## src/rtl/keypad_matrix_scanner.sv

```systemverilog
// keypad_matrix_scanner: scans a 4x4 active-low membrane keypad one row at a
// time, debounces press and release on scan ticks, and presents the held key
// as a one-hot code plus a binary key index and a one-cycle accept pulse.

module keypad_matrix_scanner #(
    parameter int SCAN_DIV       = 50000,
    parameter int DEBOUNCE_TICKS = 4
) (
    input  logic        clk,
    input  logic        rst_n,
    input  logic [3:0]  col_in,
    output logic [3:0]  row_out,
    output logic [15:0] onehot,
    output logic [3:0]  key_code,
    output logic        key_valid
);

    localparam int DIV_W = (SCAN_DIV > 1) ? $clog2(SCAN_DIV) : 1;
    localparam int DEB_W = $clog2(DEBOUNCE_TICKS + 1);

    localparam logic [DIV_W-1:0] DIV_LAST = DIV_W'(SCAN_DIV - 1);
    localparam logic [DEB_W-1:0] DEB_DONE = DEB_W'(DEBOUNCE_TICKS);
    localparam logic [DEB_W-1:0] DEB_ONE  = DEB_W'(1);

    typedef enum logic [1:0] {
        SCAN,
        DEBOUNCE,
        PRESSED,
        RELEASE
    } state_t;

    state_t           state;
    state_t           state_next;
    logic [3:0]       col_m;
    logic [3:0]       col_s;
    logic [DIV_W-1:0] div_cnt;
    logic             tick;
    logic [1:0]       row_idx;
    logic [1:0]       row_next;
    logic [1:0]       col_idx;
    logic [1:0]       col_next;
    logic [DEB_W-1:0] deb_cnt;
    logic [DEB_W-1:0] deb_next;
    logic [DEB_W-1:0] deb_inc;
    logic             single_press;
    logic [1:0]       press_col;
    logic [3:0]       latched_pattern;
    logic             latched_high;
    logic [15:0]      onehot_next;
    logic [3:0]       key_code_next;
    logic             key_valid_next;

    // Two-flop synchronizer on the asynchronous column pins
    always_ff @(posedge clk or negedge rst_n) begin
        if (!rst_n) begin
            col_m <= 4'b1111;
            col_s <= 4'b1111;
        end else begin
            col_m <= col_in;
            col_s <= col_m;
        end
    end

    // Scan-rate divider; tick marks the last count of each period
    always_ff @(posedge clk or negedge rst_n) begin
        if (!rst_n) begin
            div_cnt <= '0;
        end else if (div_cnt == DIV_LAST) begin
            div_cnt <= '0;
        end else begin
            div_cnt <= div_cnt + DIV_W'(1);
        end
    end

    assign tick            = (div_cnt == DIV_LAST);
    assign deb_inc         = deb_cnt + DEB_ONE;
    assign latched_pattern = ~(4'b0001 << col_idx);
    assign latched_high    = col_s[col_idx];

    // Classify the sampled columns: exactly one low bit is a valid press
    always_comb begin
        single_press = 1'b0;
        press_col    = 2'd0;
        case (col_s)
            4'b1110: begin single_press = 1'b1; press_col = 2'd0; end
            4'b1101: begin single_press = 1'b1; press_col = 2'd1; end
            4'b1011: begin single_press = 1'b1; press_col = 2'd2; end
            4'b0111: begin single_press = 1'b1; press_col = 2'd3; end
            default: begin single_press = 1'b0; press_col = 2'd0; end
        endcase
    end

    // State register with the row, column and debounce bookkeeping
    always_ff @(posedge clk or negedge rst_n) begin
        if (!rst_n) begin
            state   <= SCAN;
            row_idx <= 2'd0;
            col_idx <= 2'd0;
            deb_cnt <= '0;
            row_out <= 4'b1110;
        end else begin
            state   <= state_next;
            row_idx <= row_next;
            col_idx <= col_next;
            deb_cnt <= deb_next;
            row_out <= ~(4'b0001 << row_next);
        end
    end

    // Next-state decisions, evaluated only on scan ticks
    always_comb begin
        state_next = state;
        row_next   = row_idx;
        col_next   = col_idx;
        deb_next   = deb_cnt;
        if (tick) begin
            case (state)
                SCAN: begin
                    if (single_press) begin
                        col_next   = press_col;
                        deb_next   = DEB_ONE;
                        state_next = DEBOUNCE;
                    end else begin
                        row_next = row_idx + 2'd1;
                    end
                end
                DEBOUNCE: begin
                    if (col_s == latched_pattern) begin
                        deb_next = deb_inc;
                        if (deb_inc == DEB_DONE) begin
                            state_next = PRESSED;
                        end
                    end else begin
                        state_next = SCAN;
                        row_next   = row_idx + 2'd1;
                        deb_next   = '0;
                    end
                end
                PRESSED: begin
                    if (latched_high) begin
                        state_next = RELEASE;
                        deb_next   = DEB_ONE;
                    end
                end
                RELEASE: begin
                    if (latched_high) begin
                        deb_next = deb_inc;
                        if (deb_inc == DEB_DONE) begin
                            state_next = SCAN;
                            row_next   = row_idx + 2'd1;
                            deb_next   = '0;
                        end
                    end else begin
                        state_next = PRESSED;
                        deb_next   = '0;
                    end
                end
                default: begin
                    state_next = SCAN;
                    deb_next   = '0;
                end
            endcase
        end
    end

    // Output decode: load the key on acceptance, clear onehot on full release
    always_comb begin
        onehot_next    = onehot;
        key_code_next  = key_code;
        key_valid_next = 1'b0;
        if (state == DEBOUNCE && state_next == PRESSED) begin
            onehot_next    = 16'h0001 << {row_idx, col_idx};
            key_code_next  = {row_idx, col_idx};
            key_valid_next = 1'b1;
        end else if (state == RELEASE && state_next == SCAN) begin
            onehot_next = '0;
        end
    end

    // Registered outputs
    always_ff @(posedge clk or negedge rst_n) begin
        if (!rst_n) begin
            onehot    <= '0;
            key_code  <= '0;
            key_valid <= 1'b0;
        end else begin
            onehot    <= onehot_next;
            key_code  <= key_code_next;
            key_valid <= key_valid_next;
        end
    end

endmodule

```

## config.mk

```make
export PLATFORM = ihp-sg13g2
export DESIGN_NAME = keypad_matrix_scanner
export DESIGN_NICKNAME = d
export VERILOG_FILES = /design/src/rtl/keypad_matrix_scanner.sv
export SDC_FILE = /design/constraint.sdc
export NUM_CORES = 1
export LEC_CHECK = 0
export ABC_AREA = 1
export BUFFER_PORTS_ARGS = -buffer_cell sg13g2_buf_4
export CAP_MARGIN = 5
export CORE_ASPECT_RATIO = 0.8
export CORE_MARGIN = 20
export CORE_UTILIZATION = 53
export CTS_BUF_LIST = sg13g2_buf_4 sg13g2_buf_8
export DETAILED_ROUTE_END_ITERATION = 16
export PLACE_DENSITY = 0.79
export SLEW_MARGIN = 20
export SYNTH_ARGS = -nofsm -noshare
export SYNTH_HDL_FRONTEND = slang
export SYNTH_SLANG_ARGS = --single-unit
```

## constraint.sdc

```tcl
create_clock -name clk -period 1.6 [get_ports clk]
set_clock_uncertainty 0.15 [all_clocks]
set_input_delay 0.24 -clock clk [delete_from_list [all_inputs] [get_ports clk]]
set_output_delay 0.24 -clock clk [all_outputs]
set_load 0.02 [all_outputs]
```

Word-level counts from Yosys, hierarchy flattened
Cells that the tools add are included.
Word-level totals
  output and inout bits: 25
  input bits: 6
  register bits: 58
  logic and storage cells: 69
Operators by class
  shift-type cells: 3
  $add $sub $neg: 3
  eq/ne operators: 13
  mux-type cells: 28
  bitwise logic cells: 2
  order comparisons: 1
  reduce and logical (&&, ||, !) cells: 8
Operators by type and width (number)
  $mux 16: 3
  $mux 2: 12
  $add 16x1->16 const B: 1
  $eq 16x16->1 const B: 1
  $shl 1x4->16 const A: 1
  $mux 3: 5
  $eq 4x4->1 const B: 3
  $pmux 2 s3: 2
  $pmux 3 s4: 1
  $not 4->4: 2
  $pmux 2 s4: 1
  $shl 1x2->4 const A: 2
  $eq 2x2->1 const B: 3
  $reduce_and 3->1: 2
  $eq 4x3->1 const B: 1
  $eq 4x4->1: 1
  $logic_not 2->1: 2
  $ne 2x2->1 const B: 2
  $reduce_or 4->1: 1
  $add 3x1->3 const B: 1
  $eq 3x3->1 const B: 1
  $lt 2x3->1 const B: 1
  $mux 1: 3
  $add 2x1->2 const B: 1
  other kinds (4): 5

Longest topological paths before layout
Gate-level depths: netlist of run 1.
  word-level depth: 10
  depth in mapped cells: 15
  depth with buffers taken out: 12

Worst setup path after synthesis of run 1
Ideal clock, no wire load.
  path type: reg2reg
  start: reg div_cnt[0]
  end: reg div_cnt[15]
  path buffers: 0
  cell stages (with the launch flop): 10
  arrival time: 1296 ps
  setup slack: 35 ps
  required time: 1331 ps
  clock period less this slack: 1565 ps
  library setup time: 119 ps
  cells stage by stage: dfrbpq_1 > nand2_2 > nor3_2 > nand4_1 > nor3_2 > nand4_1 > nor3_2 > nand2_2 > nand2_2 > nor2b_2
On the way
  word-level cells in the longest chain between the ends: 2
  elaborated cells between the ends (all ways): 3
  those cells by class: add/sub: 1; eq/ne: 1; mux: 1
RTL lines
  start, declared: RTL line 36  | logic [DIV_W-1:0] div_cnt;
  start signal, assigned: RTL line 71  | div_cnt <= div_cnt + DIV_W'(1);
  $add 16x1->16 / $eq 16x16->1 (equally long branches): RTL line 71, 68
  $mux 16 *: RTL line 68  | end else if (div_cnt == DIV_LAST) begin
Every way passes the cells marked *; elsewhere a longest branch is shown, timed or not.
A chain may end at the register's enable or synchronous reset.

Final worst setup path of run 1
  start: reg col_idx[1]
  end: reg key_code[1]
On the way
  word-level cells in the longest chain between the ends: 8
  elaborated cells between the ends (all ways): 12
  those cells by class: eq/ne: 2; shift: 1; mux: 7; bitwise: 1; reduce/logical: 1
RTL lines
  start, declared: RTL line 40  | logic [1:0] col_idx;
  start signal, assigned: RTL line 104  | col_idx <= col_next;
  $shl 1x2->4: RTL line 77  | assign latched_pattern = ~(4'b0001 << col_idx);
  $not 4->4: RTL line 77
  $eq 4x4->1: RTL line 128  | if (col_s == latched_pattern) begin
  $mux 2: RTL line 128
  $pmux 2 s4: RTL line 117  | case (state)
  $mux 2: RTL line 116  | if (tick) begin
  $eq 2x2->1: RTL line 171  | if (state == DEBOUNCE && state_next == PRESSED) begin
  $logic_and 1x1->1: RTL line 171
  end signal, assigned: RTL line 188  | key_code <= key_code_next;
  end, declared: RTL line 14  | output logic [3:0] key_code,
Parallel ways exist; a longest one is shown, timed or not. The select of a mux whose other input is x is not followed.

==> results of run 1 <==
[logic make-up after synthesis]
group                     share of synthesized area, %
buffers and inverters                            7.664
and+or+nand+nor                                  27.08
AOI/OAI and AO/OA                                4.612
DFF                                              58.26
xor gates and xnor gates                         2.381
[worst max-delay path: cells and delay by family (launching register included)]
| kind | cells | cell delay, ns |
|---|---|---|
| AND/OR/NAND/NOR | 7 | 0.66 |
| buffers and inverters | 3 | 0.31 |
| flip-flops | 1 | 0.21 |
| AO/OA/AOI/OAI | 2 | 0.20 |
[power by group]
part / internal (W) / switching, W
logic: 0.0000247 / 0.0000356
registers: 0.00195 / 0.00000384
clock network: 0.000761 / 0.000410
total: 0.00274 / 0.000449
[state kept, by name, indices dropped and copies added, names as in the netlist]
name / flops
state: 2
col_m: 4
row_idx: 2
col_idx: 2
deb_cnt: 3
key_valid: 1
col_s: 4
onehot: 16
row_out: 4
key_code: 4
div_cnt: 16
[cells in the final DEF, fill, tap and decap left out, types with 14 or more instances in the layout]
cell / Yosys / layout
nand4_1: 19 / 19
inv_1: 43 / 45
buf_4: 3 / 32
dfrbpq_1: 58 / 53
nand2_1: 42 / 39
nor3_1: 19 / 14
buf_8: 1 / 17
nand3_1: 25 / 25
buf_2: 2 / 16
buf_1: 5 / 47
[routing by layer]
metal / global-route usage [%] / vias up / wire length [um]
Metal3: 10.24 / 100 / 3820
Metal4: 0.07543 / 0 / 548
Metal5: 0 / - / 0
Metal1: - / 1239 / -
Metal2: 16.02 / 1050 / 4638
[path summary, 6_finish.rpt]
check | to | slack (ns) | cells after the start
setup / recovery | key_code[1]$_DFFE_PN0P_ | -0.05 | 12
setup reg to reg | key_code[1]$_DFFE_PN0P_ | -0.05 | 12
max in group asynchronous | div_cnt[0]$_DFF_PN0_ | 0.53 | 4
min in group asynchronous | state[1]$_DFF_PN0_ | 0.33 | 2
hold / removal | col_s[0]$_DFF_PN1_ | 0.05 | 0
hold reg to reg | col_s[0]$_DFF_PN1_ | 0.05 | 0
[through the flow]
stage                     power (W)  utilization [%]  area [um^2]  setup TNS (ns)
after floorplan            0.001989                -         4877               0
after global placement     0.002022            65.43         5559               0
after detailed placement   0.002025            65.43         5559         -0.4808
after CTS                  0.003206            71.71         6093               0
after global routing       0.003272            74.80         6356          -2.495
final                      0.003190            74.80         6356         -0.6053
[layout make-up]
type                            count  area share [%]
Sequential cell                    58           44.85
Multi-Input combinational cell    179           28.00
Timing Repair Buffer              100           16.39
Clock buffer                       17           6.166
Inverter                           45           4.082
Clock inverter                      6          0.5138
[timing repair]
action | CTS | global route
endpoints found under the setup margin | 19 | 33
hold buffers | 5 | 0
pin swaps | 2 | 9
hold endpoints to repair | 5 | 0
setup buffers | 2 | 13
resized for setup | 3 | 42
==> summary.md, run 1 <==
| Metric | Value |
|---|---|
| Post-Layout Cell Count | `405` |
| Final #Nets | `between 400 and 500` |
| Status | `finished, violations left` |
| Critical Path RT | `roughly 1.6 ns` |
| Top-count cell post-synth | `dfrbpq_1` |
| Final Hold Viols | `0` |
| WL/cell | `about 22 um` |
| Grt total ovfl | `0` |
| Area grow syn2layout | `30.32%` |
| CTS tree | `done` |
| Worst r2r src | `col_idx[1]$_DFFE_PN0P_` |
| Setup WS post-layout | `-0.05028 ns` |
| Worst-skew pair later-pin latency | `~0.32 ns` |
| Net Count, Synth | `between 200 and 300` |
| Vias in the first global route | `~2300` |
| Slowest-stage cell, CP | `dfrbpq_2` |
| Mapped cell area | `a little under 0.005 mm^2` |
| Main synth FF type | `dfrbpq_1` |
| Num rows | `21` |
| Slew headroom | `about nine tenths` |
| Largest net degree at the start of global routing | `17` |
| Placed Cells | `approximately 360` |
| Critical path type | `flip-flop to flip-flop` |
| First-pass GRT wire length | `approximately 14 mm` |
| Crit-path cells | `inv_4, nor2_2, nor2_2, nor4_2, nand2_2, nor2b_1, nand2_1, a22oi_1, buf_2, nand2_2, buf_2, o21ai_1` |
| Layout fillers | `363` |
| DP Worst Slack | `-0.05230 ns` |
| Worst hold margin | `between 0.04 and 0.05 ns` |
| Failing checks | `max-fanout violations, negative setup slack` |
| Distinct cells, synth | `26` |
| Area of the multi-input gates | `approximately 0.0018 mm^2` |
| Hpwl dp | `6.386 mm` |
| Initial Util | `57.40%` |
| Sequential Area | `around 0.0029 mm^2` |
| Antenna diode instance count | `0` |
| Pins over their fanout limit | `1` |
| Synth top area share | `a little under 60%` |
| Peak supply drop | `approximately 5 mV` |
| Die area | `0.01852 mm^2` |
| Die X | `147.3 um` |
| Slew @ Worst Pin | `roughly 0.21 ns` |
| Max clock buf depth | `2` |
| CTS Sinks | `58` |
| Hold Startpoint | `col_m[0]$_DFF_PN1_` |
| Clk pin slew, worst setup/hold paths | `0.03 ns` |
| Max-slew violation count | `0` |
| Hold Path Class | `flip-flop to flip-flop` |
| H-Tree Depth | `4` |
| Setup violators final | `24` |
| Post-Syn Instances | `293` |
| DIE HEIGHT | `roughly 130 um` |
| Period utilization | `103.1%` |
| GR Util All Layers | `under 10%` |
| Syn_area_per_cell | `around 17 um^2` |
| GPL Wtd Cong | `0.4899` |
| Max cap viols | `0` |
| Register area share after synthesis | `between 50% and 60%` |
| Fmax | `between 600 and 700 MHz` |
| Share of cells above drive strength 1 | `between 20% and 30%` |
| Initial antenna violation count | `0` |
| Setup crit start kind | `flip-flop` |
| Yosys warns | `1` |
| Port-buffer cells | `30` |
| Yosys top cell by area | `dfrbpq_1` |
| Tapcell count | `0` |
| Setup crit end kind | `flip-flop` |
| WL final | `between 9 and 10 mm` |
| Leak | `180.5 nW` |
| Vias per cell | `5.899` |
| Crit-path max cell delay | `about 0.21 ns` |
| PwrDens | `501.9 mW/mm^2` |
| Final worst path period need | `around 1.7 ns` |
| CTS Buf Count | `17` |
| Max FO, Critical Path | `7` |
| Core area | `between 0.008 and 0.009 mm^2` |
| DRC Markers | `0` |
| Synth Register Bits | `between 50 and 60` |
| RSZ-0062 raised after global routing | `true` |
| Detailed-router iteration count before antenna repair | `4` |
| Commonest cells post-synth | `58 x dfrbpq_1, 43 x inv_1, 42 x nand2_1` |
| Top cells by area, synth | `dfrbpq_1 58%, nand2_1 6.3%, inv_1 4.8%` |
| Top Ports | `31` |
| Final ANT Viol Nets | `0` |
| CP startpoint | `col_idx[1]$_DFFE_PN0P_` |
| Initial DRC Count | `105` |
| DR vias | `about 2400` |
| CTS root buffer | `buf_4` |
| Worst path arrival time | `around 1.7 ns` |
Power figures use the tool's default switching activity.
==> run 2: changes to the inputs <==
CORE_UTILIZATION = 45   (was 53)
PLACE_DENSITY = 0.68   (was 0.79)
==> summary.md, run 2 (same netlist as run 1, synthesis figures left out) <==
| Metric | Value |
|---|---|
| Status | `finished, violations left` |
| Failing checks | `max-fanout violations, negative setup slack` |
| Hold Startpoint | `col_m[1]$_DFF_PN1_` |
| Period utilization | `103.6%` |
| CTS Sinks | `slightly below 60` |
| Area grow syn2layout | `30.21%` |
| Max FO, Critical Path | `6` |
| Slew headroom | `roughly 90%` |
| Final worst path period need | `between 1.5 and 2 ns` |
| Hold Path Class | `flip-flop to flip-flop` |
| Worst-skew pair later-pin latency | `roughly 0.33 ns` |
| Final #Nets | `approximately 400` |
| Initial Util | `between 40% and 50%` |
| Vias in the first global route | `roughly 2300` |
| Max clock buf depth | `2` |
| GR Util All Layers | `5.564%` |
| Util after Layout | `between 60% and 70%` |
| Fmax | `between 600 and 700 MHz` |
| CTS root buffer | `buf_4` |
| DR vias | `2317` |
| Post-DP Area | `between 0.005 and 0.006 mm^2` |
| Worst hold margin | `0.04232 ns` |
| Tapcell count | `0` |
| Grt total ovfl | `0` |
| Final ANT Viol Nets | `0` |
| Largest net degree at the start of global routing | `17` |
| Setup tns final | `-0.09825 ns` |
| Setup violators final | `6` |
| WL final | `8.557 mm` |
| Final Hold Viols | `0` |
| Detailed-router iteration count before antenna repair | `4` |
| Die area | `about 0.021 mm^2` |
| Max-slew violation count | `0` |
| Leak | `between 200 and 300 nW` |
| WL/cell | `20.87 um` |
| Critical Path RT | `about 1.7 ns` |
| Overall Power | `0.003203 W` |
| Leading cell type in the layout, fill and taps excluded | `buf_1` |
| Max cap viols | `0` |
| Critical path type | `flip-flop to flip-flop` |
| CTS tree | `done` |
| Vias per cell | `~5.7` |
| Top Ports | `31` |
| Setup crit start kind | `flip-flop` |
| Initial antenna violation count | `0` |
| H-Tree Depth | `4` |
| RSZ-0062 raised after global routing | `true` |
| Die X | `156.4 um` |
| Largest registers | `div_cnt: 16 flops, onehot: 16 flops` |
| WL Metal4 | `between 100 and 150 um` |
| Commonest non-fill, non-tap cells in the layout | `56 x buf_1, 53 x dfrbpq_1, 47 x inv_1, 39 x nand2_1, 32 x buf_4` |
| PwrDens | `a little over 500 mW/mm^2` |
| Initial DRC Count | `90` |
| DR WL Metal3 | `~3.9 mm` |
| Clk pin slew, worst setup/hold paths | `~0.030 ns` |
| Share of cells above drive strength 1 | `a little over a fifth` |
| GPL Wtd Cong | `0.4809` |
| Peak supply drop | `roughly 8.7 mV` |
| DRC Markers | `0` |
| Final instance area | `~0.0064 mm^2` |
| Worst path arrival time | `1.71 ns` |
| Num rows | `23` |
| Hpwl dp | `between 6 and 7 mm` |
| Core area | `approximately 0.010 mm^2` |
| First-pass GRT wire length | `between 10 and 15 mm` |
| Slew @ Worst Pin | `around 0.22 ns` |
| Worst r2r src | `div_cnt[5]$_DFF_PN0_` |
| CP startpoint | `div_cnt[5]$_DFF_PN0_` |
| Top Layer Used | `Metal4` |
| Setup crit end kind | `flip-flop` |
| CTS Buf Count | `17` |
| Metal2 WL | `approximately 4.5 mm` |
| Setup WS post-layout | `-0.05689 ns` |
| DIE HEIGHT | `roughly 130 um` |
| Port-buffer cells | `30` |
| Pins over their fanout limit | `1` |
| Antenna diode instance count | `0` |
-- run 2: changes by cell type in the layout (fill, tap and decap cells not counted), sizes merged --
cell	delta
buf	+5
-- run 2: stage by stage --
| stage | std cells | worst slack, ns |
|---|---|---|
| finish | 410 | -0.05689 |
| global route | 410 | -0.1414 |
| CTS | 387 | 0.004859 |
| detailed placement | 359 | -0.02310 |
| global placement | 359 | 0.03987 |
| floorplan | 293 | 0.03517 |
-- run 2: layout make-up --
type                       instances  area [um^2]
sequential                        58         2850
timing repair buffer             105         1100
multi-input combinational        179         1720
clock buffer                      17        391.9
clock inverter                     6        32.66
fill                             509         3749
inverter                          45        255.8
-- run 2: critical path, cell delays in order, from the launching register on --
cell and delay (ns):
dfrbpq_1 0.20, inv_1 0.07, nand2_1 0.10, nor3_1 0.12
nand4_1 0.15, buf_1 0.11, nor3_2 0.08, a22oi_1 0.14
nand2_2 0.12, buf_2 0.13, nand3_1 0.11, nand2_1 0.06
-- run 2: final timing paths --
check / slack, ns / depth (start not counted) / to
max: -0.06 / 11 / onehot[2]$_DFFE_PN0P_
max reg2reg: -0.06 / 11 / onehot[2]$_DFFE_PN0P_
min: 0.04 / 0 / col_s[1]$_DFF_PN1_
min in group asynchronous: 0.33 / 2 / onehot[14]$_DFFE_PN0P_
max in group asynchronous: 0.52 / 4 / state[1]$_DFF_PN0_
min reg2reg: 0.04 / 0 / col_s[1]$_DFF_PN1_
-- run 2: what timing repair did --
item                                   in CTS  in global routing
pin swaps                                   1                 13
setup buffers                               0                 23
setup endpoints to repair                   7                 28
gates resized for setup                     3                 25
hold buffers                                5                  0
endpoints found under the hold margin       6                  0
-- run 2: power by group --
group | switching (W) | internal, W | total [W]
Clock | 0.000423 | 0.000763 | 0.00119
Sequential | 0.00000354 | 0.00196 | 0.00196
Combinational | 0.0000324 | 0.0000249 | 0.0000574
Total | 0.000459 | 0.00274 | 0.00320
-- run 2: per-layer routing --
metal,global-route usage [%],up-vias
Metal4,0,0
Metal2,13.00,1033
Metal5,0,-
Metal1,-,1247
Metal3,9.611,37
